### src/rtl/bus_debug_unit_if.sv
// Shared-bus view of the debug unit: drive request/mode in, bus sample in, drive value and enable out.
// Latency: pure wiring, no storage.
// Backpressure: none; the bus is sampled and driven every cycle.
interface bus_debug_unit_if #(
    parameter int WIDTH = 16
);
    logic             drive_req;
    logic [1:0]       drive_mode;
    logic [WIDTH-1:0] bus_in;
    logic [WIDTH-1:0] bus_out;
    logic             bus_oe;

    modport master (
        input  drive_req,
        input  drive_mode,
        input  bus_in,
        output bus_out,
        output bus_oe
    );

    modport slave (
        output drive_req,
        output drive_mode,
        output bus_in,
        input  bus_out,
        input  bus_oe
    );
endinterface

### src/rtl/bus_debug_unit.sv
// Bus debug unit: drives a stepped test pattern onto the shared bus and captures triggered bus samples.
// Latency: drive/capture state updates 1 clk after a step; rd_data 1 clk after rd_idx; bus_oe combinational.
// Backpressure: none; every step is consumed, capture halts when full unless the buffer wraps.
module bus_debug_unit #(
    parameter int               WIDTH = 16,
    parameter int               DEPTH = 8,
    parameter logic [WIDTH-1:0] SEED  = 'h5500,
    parameter bit               WRAP  = 1'b0,
    parameter int               LED_W = 5
) (
    input  logic                     clk,
    input  logic                     reset,
    input  logic                     step,
    bus_debug_unit_if.master         bus,
    input  logic                     arm,
    input  logic                     stop,
    input  logic [WIDTH-1:0]         trig_value,
    input  logic [WIDTH-1:0]         trig_mask,
    input  logic [$clog2(DEPTH)-1:0] rd_idx,
    output logic [WIDTH-1:0]         rd_data,
    output logic [$clog2(DEPTH):0]   cap_count,
    output logic                     full,
    output logic [1:0]               state,
    output logic [LED_W-1:0]         led
);
    localparam int AW = $clog2(DEPTH);
    localparam int CW = AW + 1;

    typedef enum logic [1:0] {
        ST_IDLE      = 2'b00,
        ST_ARMED     = 2'b01,
        ST_CAPTURING = 2'b10,
        ST_DONE      = 2'b11
    } state_t;

    state_t           state_q;
    state_t           state_d;
    logic [WIDTH-1:0] drive_reg;
    logic [AW-1:0]    wr_ptr;
    logic [CW-1:0]    cap_cnt;
    logic [AW-1:0]    oldest;
    logic [AW-1:0]    rd_ptr;
    logic             match;
    logic             do_cap;
    logic             do_clear;
    logic [WIDTH-1:0] mem [DEPTH];

    assign bus.bus_out = drive_reg;
    assign bus.bus_oe  = bus.drive_req;
    assign state       = state_q;
    assign cap_count   = cap_cnt;
    assign full        = (cap_cnt == CW'(DEPTH));
    assign match       = (((bus.bus_in ^ trig_value) & trig_mask) == '0);

    // Only a wrapped, full buffer has its oldest entry anywhere but slot 0.
    assign oldest = (WRAP && full) ? wr_ptr : '0;
    assign rd_ptr = oldest + rd_idx;

    // Test-pattern generator: advances on each step while the bus is requested.
    always_ff @(posedge clk) begin
        if (reset) begin
            drive_reg <= SEED;
        end else if (step && bus.drive_req) begin
            case (bus.drive_mode)
                2'b00:   drive_reg <= drive_reg + WIDTH'(1);
                2'b01:   drive_reg <= drive_reg - WIDTH'(1);
                2'b10:   drive_reg <= drive_reg;
                default: drive_reg <= {drive_reg[WIDTH-2:0], drive_reg[WIDTH-1]};
            endcase
        end
    end

    // Trigger/capture sequencing; stop overrides arm and capture in every state.
    always_comb begin
        state_d  = state_q;
        do_cap   = 1'b0;
        do_clear = 1'b0;
        if (step) begin
            unique case (state_q)
                ST_IDLE, ST_DONE: begin
                    if (!stop && arm) begin
                        state_d  = ST_ARMED;
                        do_clear = 1'b1;
                    end
                end
                ST_ARMED: begin
                    if (stop) begin
                        state_d = ST_DONE;
                    end else if (match) begin
                        do_cap  = 1'b1;
                        state_d = ST_CAPTURING;
                    end
                end
                ST_CAPTURING: begin
                    if (stop) begin
                        state_d = ST_DONE;
                    end else begin
                        do_cap = 1'b1;
                        // The capture that fills a non-wrapping buffer also ends the run.
                        if (!WRAP && (cap_cnt == CW'(DEPTH - 1))) begin
                            state_d = ST_DONE;
                        end
                    end
                end
                default: state_d = ST_IDLE;
            endcase
        end
    end

    // State, write pointer, fill count and LED snapshot.
    always_ff @(posedge clk) begin
        if (reset) begin
            state_q <= ST_IDLE;
            wr_ptr  <= '0;
            cap_cnt <= '0;
            led     <= '0;
        end else begin
            state_q <= state_d;
            if (do_clear) begin
                wr_ptr  <= '0;
                cap_cnt <= '0;
            end else if (do_cap) begin
                wr_ptr <= wr_ptr + AW'(1);
                if (!full) begin
                    cap_cnt <= cap_cnt + CW'(1);
                end
                led <= bus.bus_in[LED_W-1:0];
            end
        end
    end

    // Capture storage; contents are left alone by reset.
    always_ff @(posedge clk) begin
        if (!reset && do_cap) begin
            mem[wr_ptr] <= bus.bus_in;
        end
    end

    // Registered readback, refreshed every clock regardless of step.
    always_ff @(posedge clk) begin
        if (reset) begin
            rd_data <= '0;
        end else begin
            rd_data <= mem[rd_ptr];
        end
    end
endmodule

### src/flat_wrapper.sv
// flat-port wrapper written by rule: the top's interface ports become plain ports
module bus_debug_unit_flat 
#(
    parameter int               WIDTH = 16,
    parameter int               DEPTH = 8,
    parameter logic [WIDTH-1:0] SEED  = 'h5500,
    parameter bit               WRAP  = 1'b0,
    parameter int               LED_W = 5
)
  (clk, reset, step, arm, stop, trig_value, trig_mask, rd_idx, rd_data, cap_count, full, state, led, bus_drive_req, bus_drive_mode, bus_bus_in, bus_bus_out, bus_bus_oe);
  bus_debug_unit_if #(.WIDTH(WIDTH)) bus_i ();
  input  logic clk;
  input  logic reset;
  input  logic step;
  input  logic arm;
  input  logic stop;
  input  logic [WIDTH-1:0] trig_value;
  input  logic [WIDTH-1:0] trig_mask;
  input  logic [$clog2(DEPTH)-1:0] rd_idx;
  output logic [WIDTH-1:0] rd_data;
  output logic [$clog2(DEPTH):0] cap_count;
  output logic full;
  output logic [1:0] state;
  output logic [LED_W-1:0] led;
  input wire logic [$bits(bus_i.drive_req)-1:0] bus_drive_req;
  input wire logic [$bits(bus_i.drive_mode)-1:0] bus_drive_mode;
  input wire logic [$bits(bus_i.bus_in)-1:0] bus_bus_in;
  output wire logic [$bits(bus_i.bus_out)-1:0] bus_bus_out;
  output wire logic [$bits(bus_i.bus_oe)-1:0] bus_bus_oe;
  assign bus_i.drive_req = bus_drive_req;
  assign bus_i.drive_mode = bus_drive_mode;
  assign bus_i.bus_in = bus_bus_in;
  assign bus_bus_out = bus_i.bus_out;
  assign bus_bus_oe = bus_i.bus_oe;
  bus_debug_unit #(.WIDTH(WIDTH), .DEPTH(DEPTH), .SEED(SEED), .WRAP(WRAP), .LED_W(LED_W)) u_core (.clk(clk), .reset(reset), .step(step), .bus(bus_i), .arm(arm), .stop(stop), .trig_value(trig_value), .trig_mask(trig_mask), .rd_idx(rd_idx), .rd_data(rd_data), .cap_count(cap_count), .full(full), .state(state), .led(led));
endmodule
### config.mk
export PLATFORM = asap7
export DESIGN_NAME = bus_debug_unit_flat
export DESIGN_NICKNAME = d
export VERILOG_FILES = /design/src/rtl/bus_debug_unit_if.sv /design/src/rtl/bus_debug_unit.sv /design/src/flat_wrapper.sv
export SDC_FILE = /design/constraint.sdc
export NUM_CORES = 1
export LEC_CHECK = 0
export BUFFER_PORTS_ARGS = -buffer_cell BUFx4_ASAP7_75t_R
export CELL_PAD_IN_SITES_DETAIL_PLACEMENT = 2
export CELL_PAD_IN_SITES_GLOBAL_PLACEMENT = 2
export CORE_ASPECT_RATIO = 0.75
export CORE_MARGIN = 1
export CORE_UTILIZATION = 39
export CORNER = WC
export DETAILED_ROUTE_END_ITERATION = 10
export PLACE_DENSITY = 0.81
export SETUP_SLACK_MARGIN = 15.0
export SLEW_MARGIN = 20
export SYNTH_ARGS = -nofsm -noshare
export SYNTH_HDL_FRONTEND = slang
export SYNTH_SLANG_ARGS = --single-unit
### constraint.sdc
# times in ps, capacitances in fF
create_clock -name clk -period 550 [get_ports clk]
set_clock_uncertainty 15 [all_clocks]
set_input_delay 0 -clock clk [delete_from_list [all_inputs] [get_ports clk]]
set_output_delay 0 -clock clk [all_outputs]
set_load 2 [all_outputs]
### asap7_excerpts/config.mk
# From asap7/config.mk (excerpt)
# The design's config.mk overrides what is set with ?=.
export DONT_USE_CELLS          = *x1p*_ASAP7* *xp*_ASAP7*
export DONT_USE_CELLS          += SDF* ICG*
export MIN_ROUTING_LAYER       ?= M2
export MIN_CLK_ROUTING_LAYER   ?= M4
export MAX_ROUTING_LAYER       ?= M7
### asap7_excerpts/tech.lef
# From asap7/lef/asap7_tech_1x_201209.lef (excerpt)
LAYER M2
  TYPE ROUTING ;
  DIRECTION HORIZONTAL ;
  WIDTH 0.018 ;
  PITCH 0.045 0.036 ;
END M2
LAYER M3
  TYPE ROUTING ;
  DIRECTION VERTICAL ;
  PITCH 0.036 ;
  WIDTH 0.018 ;
END M3
LAYER M4
  TYPE ROUTING ;
  DIRECTION HORIZONTAL ;
  PITCH 0.048 ;
  WIDTH 0.024 ;
END M4
LAYER M5
  TYPE ROUTING ;
  DIRECTION VERTICAL ;
  PITCH 0.048 ;
  WIDTH 0.024 ;
END M5
LAYER M6
  TYPE ROUTING ;
  DIRECTION HORIZONTAL ;
  PITCH 0.064 ;
  WIDTH 0.032 ;
END M6
LAYER M7
  TYPE ROUTING ;
  DIRECTION VERTICAL ;
  PITCH 0.064 ;
  WIDTH 0.032 ;
  TYPE ROUTING ;
  DIRECTION VERTICAL ;
END M7
# From asap7/lef/asap7sc7p5t_28_R_1x_220121a.lef (excerpt)
SITE asap7sc7p5t
  CLASS CORE ;
  SIZE 0.054 BY 0.270 ;
END asap7sc7p5t
### asap7_excerpts/setRC.tcl
# From asap7/setRC.tcl (excerpt)
# Resistance in kohm and capacitance in fF, per um of wire. Final timing uses extracted values instead.
set_layer_rc -layer M2 -resistance 4.62311E-02 -capacitance 1.84542E-01
set_layer_rc -layer M3 -resistance 3.63251E-02 -capacitance 1.53955E-01
set_layer_rc -layer M4 -resistance 2.03083E-02 -capacitance 1.89434E-01
set_layer_rc -layer M5 -resistance 1.93005E-02 -capacitance 1.71593E-01
set_layer_rc -layer M6 -resistance 1.18619E-02 -capacitance 1.76146E-01
set_layer_rc -layer M7 -resistance 1.25311E-02 -capacitance 1.47030E-01
set_wire_rc -signal -resistance 3.23151E-02 -capacitance 1.73323E-01
set_wire_rc -clock -resistance 5.13971E-02 -capacitance 1.44549E-01
### asap7_excerpts/cells.lib
/* An excerpt, not the whole library; the values are those that the flow read. Cells: for some kinds
   of gate, the type with the most instances after synthesis of run 1. Some cells of the worst setup
   path after layout of run 1 are included. Delay tables are given for some arcs of that path. Where
   several tables fit an arc's edges, the slowest sets its delay; tables that set no delay on this
   path are left out. All files have the units and conditions of the first. Everything else is left
   out. */
/* asap7/lib/NLDM/asap7sc7p5t_AO_RVT_SS_nldm_211120.lib.gz */
library (asap7sc7p5t_AO_RVT_SS_nldm_211120) {
  delay_model : table_lookup;
  capacitive_load_unit (1,ff);
  leakage_power_unit : "1pW";
  time_unit : "1ps";
  voltage_unit : "1V";
  nom_temperature : 100;
  nom_voltage : 0.63;
  operating_conditions (PVT_0P63V_100C) {
    process : 1;
    temperature : 100;
    voltage : 0.63;
  }
  lu_table_template (delay_template_7x7_x1) {
    variable_1 : input_net_transition;
    variable_2 : total_output_net_capacitance;
  }
  cell (AO32x1_ASAP7_75t_R) {
    area : 0.11664;
    pin (Y) {
      direction : output;
      function : "(A1 * A2 * A3) + (B1 * B2)";
      timing () {
        related_pin : "A3";
        timing_sense : positive_unate;
        timing_type : combinational;
        when : "(A1 * A2 * B1 * !B2)";
        cell_fall (delay_template_7x7_x1) {
          index_1 ("5, 10, 20, 40, 80, 160, 320");
          index_2 ("0.72, 1.44, 2.88, 5.76, 11.52, 23.04, 46.08");
          values ( \
            "44.4939, 49.8004, 58.4965, 73.722, 102.257, 158.285, 269.835", \
            "45.9461, 51.251, 59.9809, 75.2034, 103.741, 159.765, 271.318", \
            "48.4796, 53.771, 62.5539, 77.7741, 106.299, 162.331, 273.888", \
            "53.504, 58.8017, 67.57, 82.8114, 111.348, 167.387, 278.94", \
            "62.8079, 68.22, 76.9669, 92.2749, 120.799, 176.807, 288.352", \
            "76.1935, 81.9208, 91.1528, 106.802, 135.668, 191.775, 303.288", \
            "96.0535, 102.379, 112.27, 128.566, 157.689, 214.072, 325.856" \
          );
        }
      }
    }
    pin (A1) {
      direction : input;
      capacitance : 0.466978;
    }
    pin (A2) {
      direction : input;
      capacitance : 0.382854;
    }
    pin (A3) {
      direction : input;
      capacitance : 0.431154;
    }
    pin (B1) {
      direction : input;
      capacitance : 0.415392;
    }
    pin (B2) {
      direction : input;
      capacitance : 0.373094;
    }
  }
}
/* asap7/lib/NLDM/asap7sc7p5t_INVBUF_RVT_SS_nldm_220122.lib.gz */
library (asap7sc7p5t_INVBUF_RVT_SS_nldm_211120) {
  cell (INVx1_ASAP7_75t_R) {
    area : 0.04374;
    leakage_power () {
      value : 707.158;
    }
    pin (Y) {
      direction : output;
      function : "!A";
    }
    pin (A) {
      direction : input;
      capacitance : 0.578766;
    }
  }
}
/* asap7/lib/NLDM/asap7sc7p5t_OA_RVT_SS_nldm_211120.lib.gz */
library (asap7sc7p5t_OA_RVT_SS_nldm_211120) {
  lu_table_template (delay_template_7x7_x1) {
    variable_1 : input_net_transition;
    variable_2 : total_output_net_capacitance;
  }
  cell (OA211x2_ASAP7_75t_R) {
    area : 0.11664;
    pin (Y) {
      direction : output;
      function : "(A1 * B * C) + (A2 * B * C)";
      timing () {
        related_pin : "A2";
        timing_sense : positive_unate;
        timing_type : combinational;
        cell_fall (delay_template_7x7_x1) {
          index_1 ("5, 10, 20, 40, 80, 160, 320");
          index_2 ("1.44, 2.88, 5.76, 11.52, 23.04, 46.08, 92.16");
          values ( \
            "48.666, 54.7872, 64.5092, 80.645, 109.886, 166.202, 278.06", \
            "50.0065, 56.1222, 65.7965, 82.0525, 111.264, 167.607, 279.45", \
            "52.4528, 58.554, 68.2722, 84.5117, 113.744, 170.089, 281.951", \
            "58.2497, 64.3504, 74.0541, 90.2688, 119.549, 175.933, 287.756", \
            "70.5449, 76.6304, 86.3603, 102.518, 131.786, 188.052, 299.871", \
            "88.66, 95.2225, 105.325, 122.179, 151.641, 207.836, 319.654", \
            "113.472, 120.685, 131.54, 148.657, 179.026, 235.326, 346.927" \
          );
        }
      }
    }
    pin (A1) {
      direction : input;
      capacitance : 0.452518;
    }
    pin (A2) {
      direction : input;
      capacitance : 0.481403;
    }
    pin (B) {
      direction : input;
      capacitance : 0.364942;
    }
    pin (C) {
      direction : input;
      capacitance : 0.375156;
    }
  }
  cell (OA21x2_ASAP7_75t_R) {
    area : 0.10206;
    leakage_power () {
      value : 2495.68;
    }
    pin (Y) {
      direction : output;
      function : "(A1 * B) + (A2 * B)";
    }
    pin (A1) {
      direction : input;
      capacitance : 0.513005;
    }
    pin (A2) {
      direction : input;
      capacitance : 0.542924;
    }
    pin (B) {
      direction : input;
      capacitance : 0.531608;
    }
  }
}
/* asap7/lib/NLDM/asap7sc7p5t_SEQ_RVT_SS_nldm_220123.lib */
library (asap7sc7p5t_SEQ_RVT_SS_nldm_220123) {
  cell (DFFHQNx1_ASAP7_75t_R) {
    area : 0.2916;
    leakage_power () {
      value : 3148.24;
    }
    pin (QN) {
      direction : output;
      function : "IQN";
    }
    pin (CLK) {
      direction : input;
      capacitance : 0.446638;
    }
    pin (D) {
      direction : input;
      capacitance : 0.524726;
    }
    ff (IQN,IQNN) {
      clocked_on : "CLK";
      next_state : "!D";
    }
  }
}
The excerpt's cells in the synthesized netlist of run 1
Instances and area
  DFFHQNx1: number 174, area 50.738 um^2
  INVx1: number 156, area 6.823 um^2
  OA21x2: number 128, area 13.064 um^2
  OA211x2: number 74, area 8.631 um^2
  AO32x1: number 8, area 0.933 um^2
  types not in the excerpt (33): number 624, area 61.600 um^2
  all cells: number 1164, area 141.790 um^2

Slew, load and delay along the final worst setup path of run 1
With extracted wires. A load is pins plus wire; the timer also models wire resistance, so a delay can differ from the table's value at that load.
Start of the path
  path kind: register to register
  launch clock arrival: 114.6 ps
Arcs
  DFFHQNx1: timing arc CLK->QN, edges rise->rise, input wire delay 0.0 ps, slew at the input 21.1 ps, load capacitance 4.84 fF, arc delay 109.0 ps, arrival at the output 223.6 ps
  INVx1: timing arc A->Y, edges rise->fall, input wire delay 0.3 ps, slew at the input 88.2 ps, load capacitance 2.71 fF, arc delay 44.1 ps, arrival at the output 268.0 ps
  OA211x2: timing arc C->Y, edges fall->fall, input wire delay 0.3 ps, slew at the input 48.4 ps, load capacitance 0.72 fF, arc delay 67.7 ps, arrival at the output 336.0 ps
  AO32x1: timing arc A3->Y, edges fall->fall, input wire delay 0.1 ps, slew at the input 20.6 ps, load capacitance 0.61 fF, arc delay 47.8 ps, arrival at the output 383.9 ps
  AO32x1: timing arc A3->Y, edges fall->fall, input wire delay 0.1 ps, slew at the input 18.4 ps, load capacitance 3.27 fF, arc delay 63.9 ps, arrival at the output 447.9 ps
  XNOR2x2: timing arc A->Y, edges fall->fall, input wire delay 0.5 ps, slew at the input 45.0 ps, load capacitance 0.56 fF, arc delay 47.1 ps, arrival at the output 495.4 ps
  OA211x2: timing arc A2->Y, edges fall->fall, input wire delay 0.0 ps, slew at the input 14.6 ps, load capacitance 0.93 fF, arc delay 49.0 ps, arrival at the output 544.4 ps
  AOI211x1: timing arc B->Y, edges fall->rise, input wire delay 0.1 ps, slew at the input 21.4 ps, load capacitance 0.65 fF, arc delay 22.4 ps, arrival at the output 566.9 ps
  BUFx2: timing arc A->Y, edges rise->rise, input wire delay 0.1 ps, slew at the input 41.0 ps, load capacitance 0.65 fF, arc delay 34.0 ps, arrival at the output 601.0 ps
End of the path
  data arrival time: 601.0 ps
  required time: 634.5 ps
  slack: 33.5 ps

==> results.cfg, run 1 <==
[routing]
num_vias = 11182
antenna_left = 0
drt_wl_total_mm = 4.00
viasPerCell = 8.04
wire_per_inst_um = 2.88
first_pass_iters = 4
first_iter_violations = 244
drc = 0

[critical_path]
worstPathRequired_ps = 635
startpoint_type = flop
slowest_delay_ps = 109
cp_cell_sequence = INVx1 -> OA211x2 -> AO32x1 -> AO32x1 -> XNOR2x2 -> OA211x2 -> AOI211x1 -> BUFx2
path_buf_inv = 2
crit_path_end_kind = flop
cp_max_fo = 6
critical_path_arrival_ps = 601
slowest_stage = DFFHQNx1
crit_family = compound AO/OA/AOI/OAI gates
crit_type = reg2reg

[logic_synthesis]
ys.flop_type = DFFHQNx1
yosysSeqAreaShare = 0.358
ys_ff_latch = 174
ys_types = 38
synth.avg_cell_area_um2 = 0.122
ys_warn_count = 1
syn_inst = 1164
synthesis.area_um2 = 142
syn-num-nets = 1223
async_flop_share = 0

[layout]
final_util = 0.451
final_cells = 1390
final_layout_size_suffix_gt1_frac = 0.402
final_nets = 1316
area_growth_pct = 13.2
nFillCells = 2253
antennaDiodeCount = 0

[power]
p_leak_nw = 2110
pwr-share-seq = 0.422
p_sw_frac = 0.271
p_int_w = 0.000571
power_density_nw_per_um2 = 4900
power.switching_w = 0.000213
p_comb_frac = 0.165
p_clk_frac = 0.413
peakVddDrop_mv = 3.04

[sta]
rsz0062_at_grt = false
setup_viol_count_final = 0
finalWorstSetupSlack_ps = 33.5
final_max_slew_viol_count = 0
relSlewSlack = 0.331
post-route-min-period_ps = 516
worstMarginPinSlew_ps = 214
hold_viol = 0
timing.final.crit_share = 0.939
clock.fmax_mhz = 1940
timing.hold.ws_ps = 2.75
tns_ps = 0

[floorplan]
placementRows = 60
initial_core_util = 0.398
die_area_um2 = 445
coreArea_um2 = 356
die_x_um = 24.0
die_h_um = 18.5
pin_count = 104

[cts]
clk_latency_ps = 117
cts_tree = built
numCtsBuffers = 17
cts_root_buf = BUFx8
path_clk_slew_ps = 22
clk_path_buf_depth = 2
htreeDepth = 4
clkSinkCount = 174
post-cts-setup-buffers = 0

[job]
max_cap_viol_count = 0

[grt]
grt_overflow = 0
grt_start_max_net_pins = 69
grt_pass1_vias = 10264
grtUsageTotal = 0.108
grt_first_pass_wirelength_mm = 5.98

[placement]
gp_congestion = 0.563
dp.cells = 1299
io_buffers = 103
pre_cts_slack_ps = 29.1
dpl.hpwl_mm = 2.73

[status]
status = finished, final reports clean

[min_path]
hold_class = in2reg
[cell usage in the layout (no fill, tap or decap), drive strengths merged, types with 3 or more instances in the layout]
| master | instances |
|---|---|
| AO32 | 8 |
| DFFHQN | 174 |
| OA21 | 128 |
| OA33 | 4 |
| AOI211 | 6 |
| OR2 | 3 |
| AND5 | 5 |
| NAND2 | 119 |
| AO22 | 9 |
| BUF | 226 |
| CKINVDC | 4 |
| OR5 | 6 |
| AND2 | 18 |
| NOR2 | 23 |
| AOI221 | 4 |
| AO21 | 74 |
| OR3 | 42 |
| NOR3 | 3 |
| AOI21 | 4 |
| XNOR2 | 18 |
| AO221 | 4 |
| AND4 | 32 |
| OA211 | 74 |
| OAI21 | 4 |
| XOR2 | 17 |
| AND3 | 16 |
| NAND3 | 3 |
| INV | 166 |
| OR4 | 72 |
[per-layer routing]
| layer | global-route usage | up-vias | wire, µm |
|---|---|---|---|
| M7 | 0 | - | 0 |
| M6 | 0 | 0 | 0 |
| M5 | 0.0185 | 0 | 74 |
| M4 | 0.0290 | 86 | 360 |
| M3 | 0.203 | 585 | 1810 |
| M2 | 0.278 | 6350 | 1750 |
| M1 | - | 4161 | - |
[timing repair]
action / CTS / global route
hold buffers: 58 / 1
endpoints found under the setup margin: 0 / 1
resized for setup: 0 / 1
endpoints found under the hold margin: 140 / 2
[cell type report]
type                            instances  area [µm²]  area share
Tap cell                              120        3.50      0.0218
Multi-Input combinational cell        700        72.9       0.454
Clock buffer                           18        5.51      0.0343
Clock inverter                         14        2.36      0.0147
Inverter                              156        6.82      0.0425
Timing Repair Buffer                  208        18.6       0.116
Sequential cell                       174        50.8       0.316
[registers in the layout, summed over array words and instances (netlist names)]
signal	count
u_core.cap_count	4
u_core.led	5
u_core.wr_ptr	3
u_core.bus.bus_out	16
u_core.mem	128
u_core.rd_data	16
u_core.state	2
[power groups by stage]
| stage | registers, W | logic [W] | clock network [W] |
|---|---|---|---|
| 5_1_grt | 0.000333 | 0.000136 | 0.000338 |
| 6_report | 0.000332 | 0.000130 | 0.000325 |
| 3_5_place_dp | 0.000341 | 0.000124 | 0 |
| 3_3_place_gp | 0.000341 | 0.000122 | 0 |
| 2_1_floorplan | 0.000339 | 0.0000997 | 0 |
| 4_1_cts | 0.000332 | 0.000129 | 0.000327 |
[final timing paths]
kind                          from  cells after the start  slack [ps]                     to
max          u_core.bus.bus_out[7]                      8          34  u_core.bus.bus_out[9]
min                  bus_bus_in[0]                      4           3       u_core.mem[6][0]
max reg2reg  u_core.bus.bus_out[7]                      8          34  u_core.bus.bus_out[9]
min reg2reg      u_core.mem[0][12]                      2          82      u_core.mem[0][12]
[Yosys cell counts, types with 6 or more instances]
library cell / count / area [µm²]
DFFHQNx1: 174 / 50.7
INVx1: 156 / 6.82
OA21x2: 128 / 13.1
NAND2x1: 119 / 10.4
BUFx2: 115 / 8.38
OA211x2: 74 / 8.63
AO21x1: 73 / 6.39
OR4x1: 72 / 7.35
OR3x1: 38 / 3.32
AND4x1: 32 / 3.27
NOR2x1: 23 / 2.01
AND2x2: 18 / 1.57
XNOR2x2: 18 / 2.89
AND3x1: 16 / 1.40
XOR2x2: 15 / 2.41
AO22x1: 9 / 1.18
AO32x1: 8 / 0.933
BUFx3: 7 / 0.612
BUFx6f: 7 / 1.02
AOI211x1: 6 / 1.05
OR5x1: 6 / 0.700
[worst min-delay path, stage by stage]
cell    delay [ps]
BUFx2           23
BUFx4           39
BUFx2           48
OA21x2          43
[kinds of logic after synthesis]
logic type                Yosys count  share of synthesized area
and+or+nand+nor                   342                      0.227
AOI/OAI and AO/OA                 323                      0.247
buffers and inverters             290                      0.128
DFF                               174                      0.358
xor gates and xnor gates           35                     0.0398
[through the flow]
step,total power [W],area (µm²)
floorplan,0.000439,142
global placement,0.000463,148
detailed placement,0.000465,148
CTS,0.000789,160
global route,0.000806,160
finish,0.000786,160
No activity file was read; power rests on OpenSTA's default activity.
==> run 2: changes to the inputs <==
- RECOVER_POWER: unset -> 100
==> results.cfg, run 2 (synthesis results as in run 1) <==
[status]
status = finished, final reports clean

[min_path]
hold_class = in2reg

[grt]
grt_start_max_net_pins = 69
m2_usage = 0.278
grtUsageTotal = 0.108
grt_use_m4 = 0.0290
grt.busiest_layer = M2
grt_first_pass_wirelength_mm = 5.98
grt_pass1_vias = 10264
grt_overflow = 0
grt_use_m3 = 0.203

[layout]
regMostFlops = u_core.mem
mostFrequentLayoutCell = DFFHQNx1
nFillCells = 2253
final_layout_size_suffix_gt1_frac = 0.401
final_nets = 1316
antennaDiodeCount = 0
mostFrequentLayoutCells = DFFHQNx1 (173), INVx1 (156), OA21x2 (128), NAND2x1 (119), BUFx4 (102)
area_growth_pct = 13.1
largest_reg_flops = 128
final_cells = 1390
final_util = 0.450

[critical_path]
crit_path_end_kind = flop
startpoint_type = flop
crit_type = reg2reg
slowest_delay_ps = 123
critical_path_arrival_ps = 619
cp_cell_sequence = INVx1 -> OA211x2 -> AO32x1 -> AO32x1 -> XNOR2x2 -> OA211x2 -> AOI211x1 -> BUFx2
cp_max_fo = 10
slowest_stage = DFFHQNx1
path_buf_inv = 2
crit_family = compound AO/OA/AOI/OAI gates
worstPathRequired_ps = 635

[floorplan]
placementRows = 60
die_x_um = 24.0
pin_count = 104
initial_core_util = 0.398
die_h_um = 18.5
coreArea_um2 = 356
die_area_um2 = 445

[cts]
post-cts-setup-buffers = 0
path_clk_slew_ps = 22
clkSinkCount = 174
clk_latency_ps = 117
clk_path_buf_depth = 2
htreeDepth = 4
cts_tree = built
cts_root_buf = BUFx8
numCtsBuffers = 17

[placement]
gp_congestion = 0.563
io_buffers = 103
dp.cells = 1299
dpl.hpwl_mm = 2.73
pre_cts_slack_ps = 29.1

[routing]
drt_wl_total_mm = 4.00
first_pass_iters = 4
wire_per_inst_um = 2.88
num_vias = 11162
wl_m4_um = 379
drc = 0
drt-m2-wl_mm = 1.74
first_iter_violations = 229
antenna_left = 0
viasPerCell = 8.03
wl_m3_mm = 1.81

[job]
max_cap_viol_count = 0

[sta]
rsz0062_at_grt = false
timing.final.crit_share = 0.972
relSlewSlack = 0.0880
final_max_slew_viol_count = 0
hold_viol = 0
tns_ps = 0
setup_viol_count_final = 0
worstMarginPinSlew_ps = 292
finalWorstSetupSlack_ps = 15.6
clock.fmax_mhz = 1870
post-route-min-period_ps = 534

[power]
power_density_nw_per_um2 = 4900
p_leak_nw = 2110
peakVddDrop_mv = 3.04
## run 2: area by class of cell
| class | count | area (µm²) | share of cell area |
|---|---|---|---|
| multi-input combinational | 700 | 72.9 | 0.455 |
| timing repair buffer | 208 | 18.5 | 0.115 |
| tap | 120 | 3.50 | 0.0218 |
| clock inverter | 14 | 2.36 | 0.0147 |
| clock buffer | 18 | 5.51 | 0.0344 |
| inverter | 156 | 6.82 | 0.0425 |
| sequential | 174 | 50.8 | 0.317 |
## run 2: per-layer routing
metal / share of wire / vias up
M7: 0 / -
M6: 0 / 0
M5: 0.017 / 0
M4: 0.095 / 85
M3: 0.45 / 587
M2: 0.43 / 6329
M1: - / 4161
## run 2: worst paths after layout
check | slack, ps | start | cells after the start | end
setup reg to reg | 16 | u_core.bus.bus_out[6] | 8 | u_core.bus.bus_out[9]
setup / recovery | 16 | u_core.bus.bus_out[6] | 8 | u_core.bus.bus_out[9]
hold reg to reg | 82 | u_core.mem[0][7] | 2 | u_core.mem[0][7]
hold / removal | 3 | bus_bus_in[0] | 4 | u_core.mem[6][0]
## run 2: what timing repair did
action,in CTS,in global routing
resized for setup,0,1
hold buffers,58,1
setup endpoints to repair,0,1
hold endpoints to repair,140,2
## run 2: metrics by stage
| step | hold WS [ps] | power (W) | cell area, µm² |
|---|---|---|---|
| CTS | 0.643 | 0.000789 | 160 |
| global route | 0.224 | 0.000806 | 160 |
| floorplan | 9.56 | 0.000439 | 142 |
| finish | 2.74 | 0.000786 | 160 |
| detailed placement | 45.0 | 0.000465 | 148 |
| global placement | 45.0 | 0.000463 | 148 |
## run 2: worst min-delay path, delay by kind of cell
family,cells,cell delay (ps)
buf+inv,3,110
compound gates,1,43
## run 2: power breakdown
group | switching, W | total, W | internal [W]
clock network | 0.000142 | 0.000325 | 0.000182
registers | 0.00000796 | 0.000332 | 0.000323
logic | 0.0000628 | 0.000130 | 0.0000653
==> run 3: changes to the inputs <==
- ABC_AREA: unset -> 1
- SLEW_MARGIN: 20 -> 5
==> results.cfg, run 3 <==
[power]
p_leak_nw = 2150
power.total_w = 0.000849
peakVddDrop_mv = 2.73
power_density_nw_per_um2 = 5180

[sta]
finalWorstSetupSlack_ps = 36.9
rsz0062_at_grt = false
setup_viol_count_final = 0
hold_viol = 0
relSlewSlack = -0.0397
tns_ps = 0
clock.fmax_mhz = 1950
final_max_slew_viol_count = 28
post-route-min-period_ps = 513
worstMarginPinSlew_ps = 333
timing.final.crit_share = 0.933

[logic_synthesis]
synthesis.area_um2 = 141
synth_common_cells = OAI21x1 (250), AO21x1 (196), INVx1 (176)
ys_types = 23
synth_area_leaders = DFFHQNx1 (36%), OAI21x1 (21%), AO21x1 (12%), NAND2x1 (5.5%), INVx1 (5.4%)
async_flop_share = 0
ys_ff_latch = 174
yosysMostFrequentCell = OAI21x1
syn-num-nets = 1232
synth.avg_cell_area_um2 = 0.120
syn_inst = 1173
synth_top_area_frac = 0.359
synth_top_cell_by_area = DFFHQNx1
ys_warn_count = 1
ys.flop_type = DFFHQNx1
yosysSeqAreaShare = 0.359

[critical_path]
cp_max_fo = 16
cp_cell_sequence = INVx1 -> AND3x1 -> NAND3x1 -> AOI21x1 -> INVx1 -> OR3x1 -> BUFx2 -> OAI21x1
crit_type = reg2reg
cpMostUsedCell = INVx1
slowest_stage = DFFHQNx1
worstPathRequired_ps = 619
slowest_delay_ps = 89
critical_path_arrival_ps = 582
crit_path_end_kind = flop
path_buf_inv = 3
crit_family = buffers and inverters
startpoint_type = flop

[job]
max_cap_viol_count = 0

[grt]
grt_first_pass_wirelength_mm = 5.58
grt_overflow = 0
grt_start_max_net_pins = 41
grt.busiest_layer = M2
grt_pass1_vias = 10054
grt_use_m4 = 0.0179
m2_usage = 0.252
grtUsageTotal = 0.0993
grt_use_m3 = 0.191

[cts]
clk_path_buf_depth = 2
path_clk_slew_ps = 21
numCtsBuffers = 17
htreeDepth = 4
post-cts-setup-buffers = 0
clkSinkCount = 174
cts_tree = built
clk_latency_ps = 116
cts_root_buf = BUFx8

[floorplan]
pin_count = 104
die_area_um2 = 443
die_h_um = 18.5
die_x_um = 24.0
coreArea_um2 = 355
placementRows = 60
initial_core_util = 0.398

[placement]
place_area_um2 = 151
gp_congestion = 0.549
pre_cts_slack_ps = 33.1
dpl.hpwl_mm = 2.41
io_buffers = 103

[routing]
first_iter_violations = 144
wire_per_inst_um = 2.49
drt_wl_total_mm = 3.58
drc = 0
antenna_left = 0
viasPerCell = 7.27
num_vias = 10449
first_pass_iters = 4

[layout]
area_growth_pct = 16.1
mostFrequentLayoutCell = OAI21x1
final_nets = 1365
final_layout_size_suffix_gt1_frac = 0.246
antennaDiodeCount = 0
regMostFlops = u_core.mem
largest_reg_flops = 128
mostFrequentLayoutCells = OAI21x1 (250), AO21x1 (196), INVx1 (176), DFFHQNx1 (174), BUFx4 (104)
nFillCells = 2313
final_cell_area_um2 = 164
final_util = 0.462

[min_path]
hold_class = in2reg

[status]
violations = slew limit
status = complete, but fails checks
-- run 3: final timing paths --
| path | from | endpoint | slack [ps] | cells past startpoint |
|---|---|---|---|---|
| max | u_core.state[0] | u_core.mem[6][9] | 37 | 8 |
| min | reset | u_core.rd_data[3] | 5 | 5 |
| max reg2reg | u_core.state[0] | u_core.mem[6][9] | 37 | 8 |
| min reg2reg | u_core.mem[0][14] | u_core.mem[0][14] | 61 | 1 |
-- run 3: final cells by class --
cell class | instances | area (µm²) | share of cell area
clock buffers | 25 | 7.61 | 0.0464
clock inverters | 6 | 0.627 | 0.00382
inverters | 177 | 7.76 | 0.0473
multi-input cells | 738 | 76.0 | 0.463
flip-flops and latches | 174 | 50.7 | 0.309
well taps | 120 | 3.50 | 0.0213
repair buffers | 198 | 17.8 | 0.108
-- run 3: worst register-to-register path, stage by stage, from the launching register on --
cell	delay (ps)
DFFHQNx1	89
INVx1	32
AND3x1	60
NAND3x1	24
AOI21x1	49
INVx1	44
OR3x1	52
BUFx2	77
OAI21x1	41
-- run 3: through the flow --
stage / cells / hold slack, ps
floorplan: 1173 / 2.03
global placement: 1340 / 33.9
detailed placement: 1340 / 33.1
CTS: 1438 / 0.320
global route: 1438 / 5.55
finish: 1438 / 4.63
-- run 3: logic make-up after synthesis --
logic type / count (synthesis) / share of synthesized area
AO/OA/AOI/OAI: 519 / 0.385
buffers and inverters: 261 / 0.103
AND/OR/NAND/NOR: 191 / 0.122
flip-flops: 174 / 0.359
XOR/XNOR: 27 / 0.0306
adder cells (fa/ha/maj): 1 / 0.000929
-- run 3: where the power goes --
group | internal, W | switching, W | total [W]
clock network | 0.000239 | 0.000130 | 0.000369
registers | 0.000333 | 0.0000159 | 0.000349
logic | 0.0000637 | 0.0000662 | 0.000131
total | 0.000635 | 0.000212 | 0.000849
-- run 3: timing repair --
item                                    4_1_cts  5_1_grt
hold endpoints to repair                    162        0
gates resized for setup                       0        3
hold buffers                                 67        0
endpoints found under the setup margin        0       32
-- run 3: layer usage --
metal,routed length (µm),part of all wire
M6,0,0
M7,0,0
M3,1660,0.46
M4,194,0.054
M2,1640,0.46
M5,90,0.025
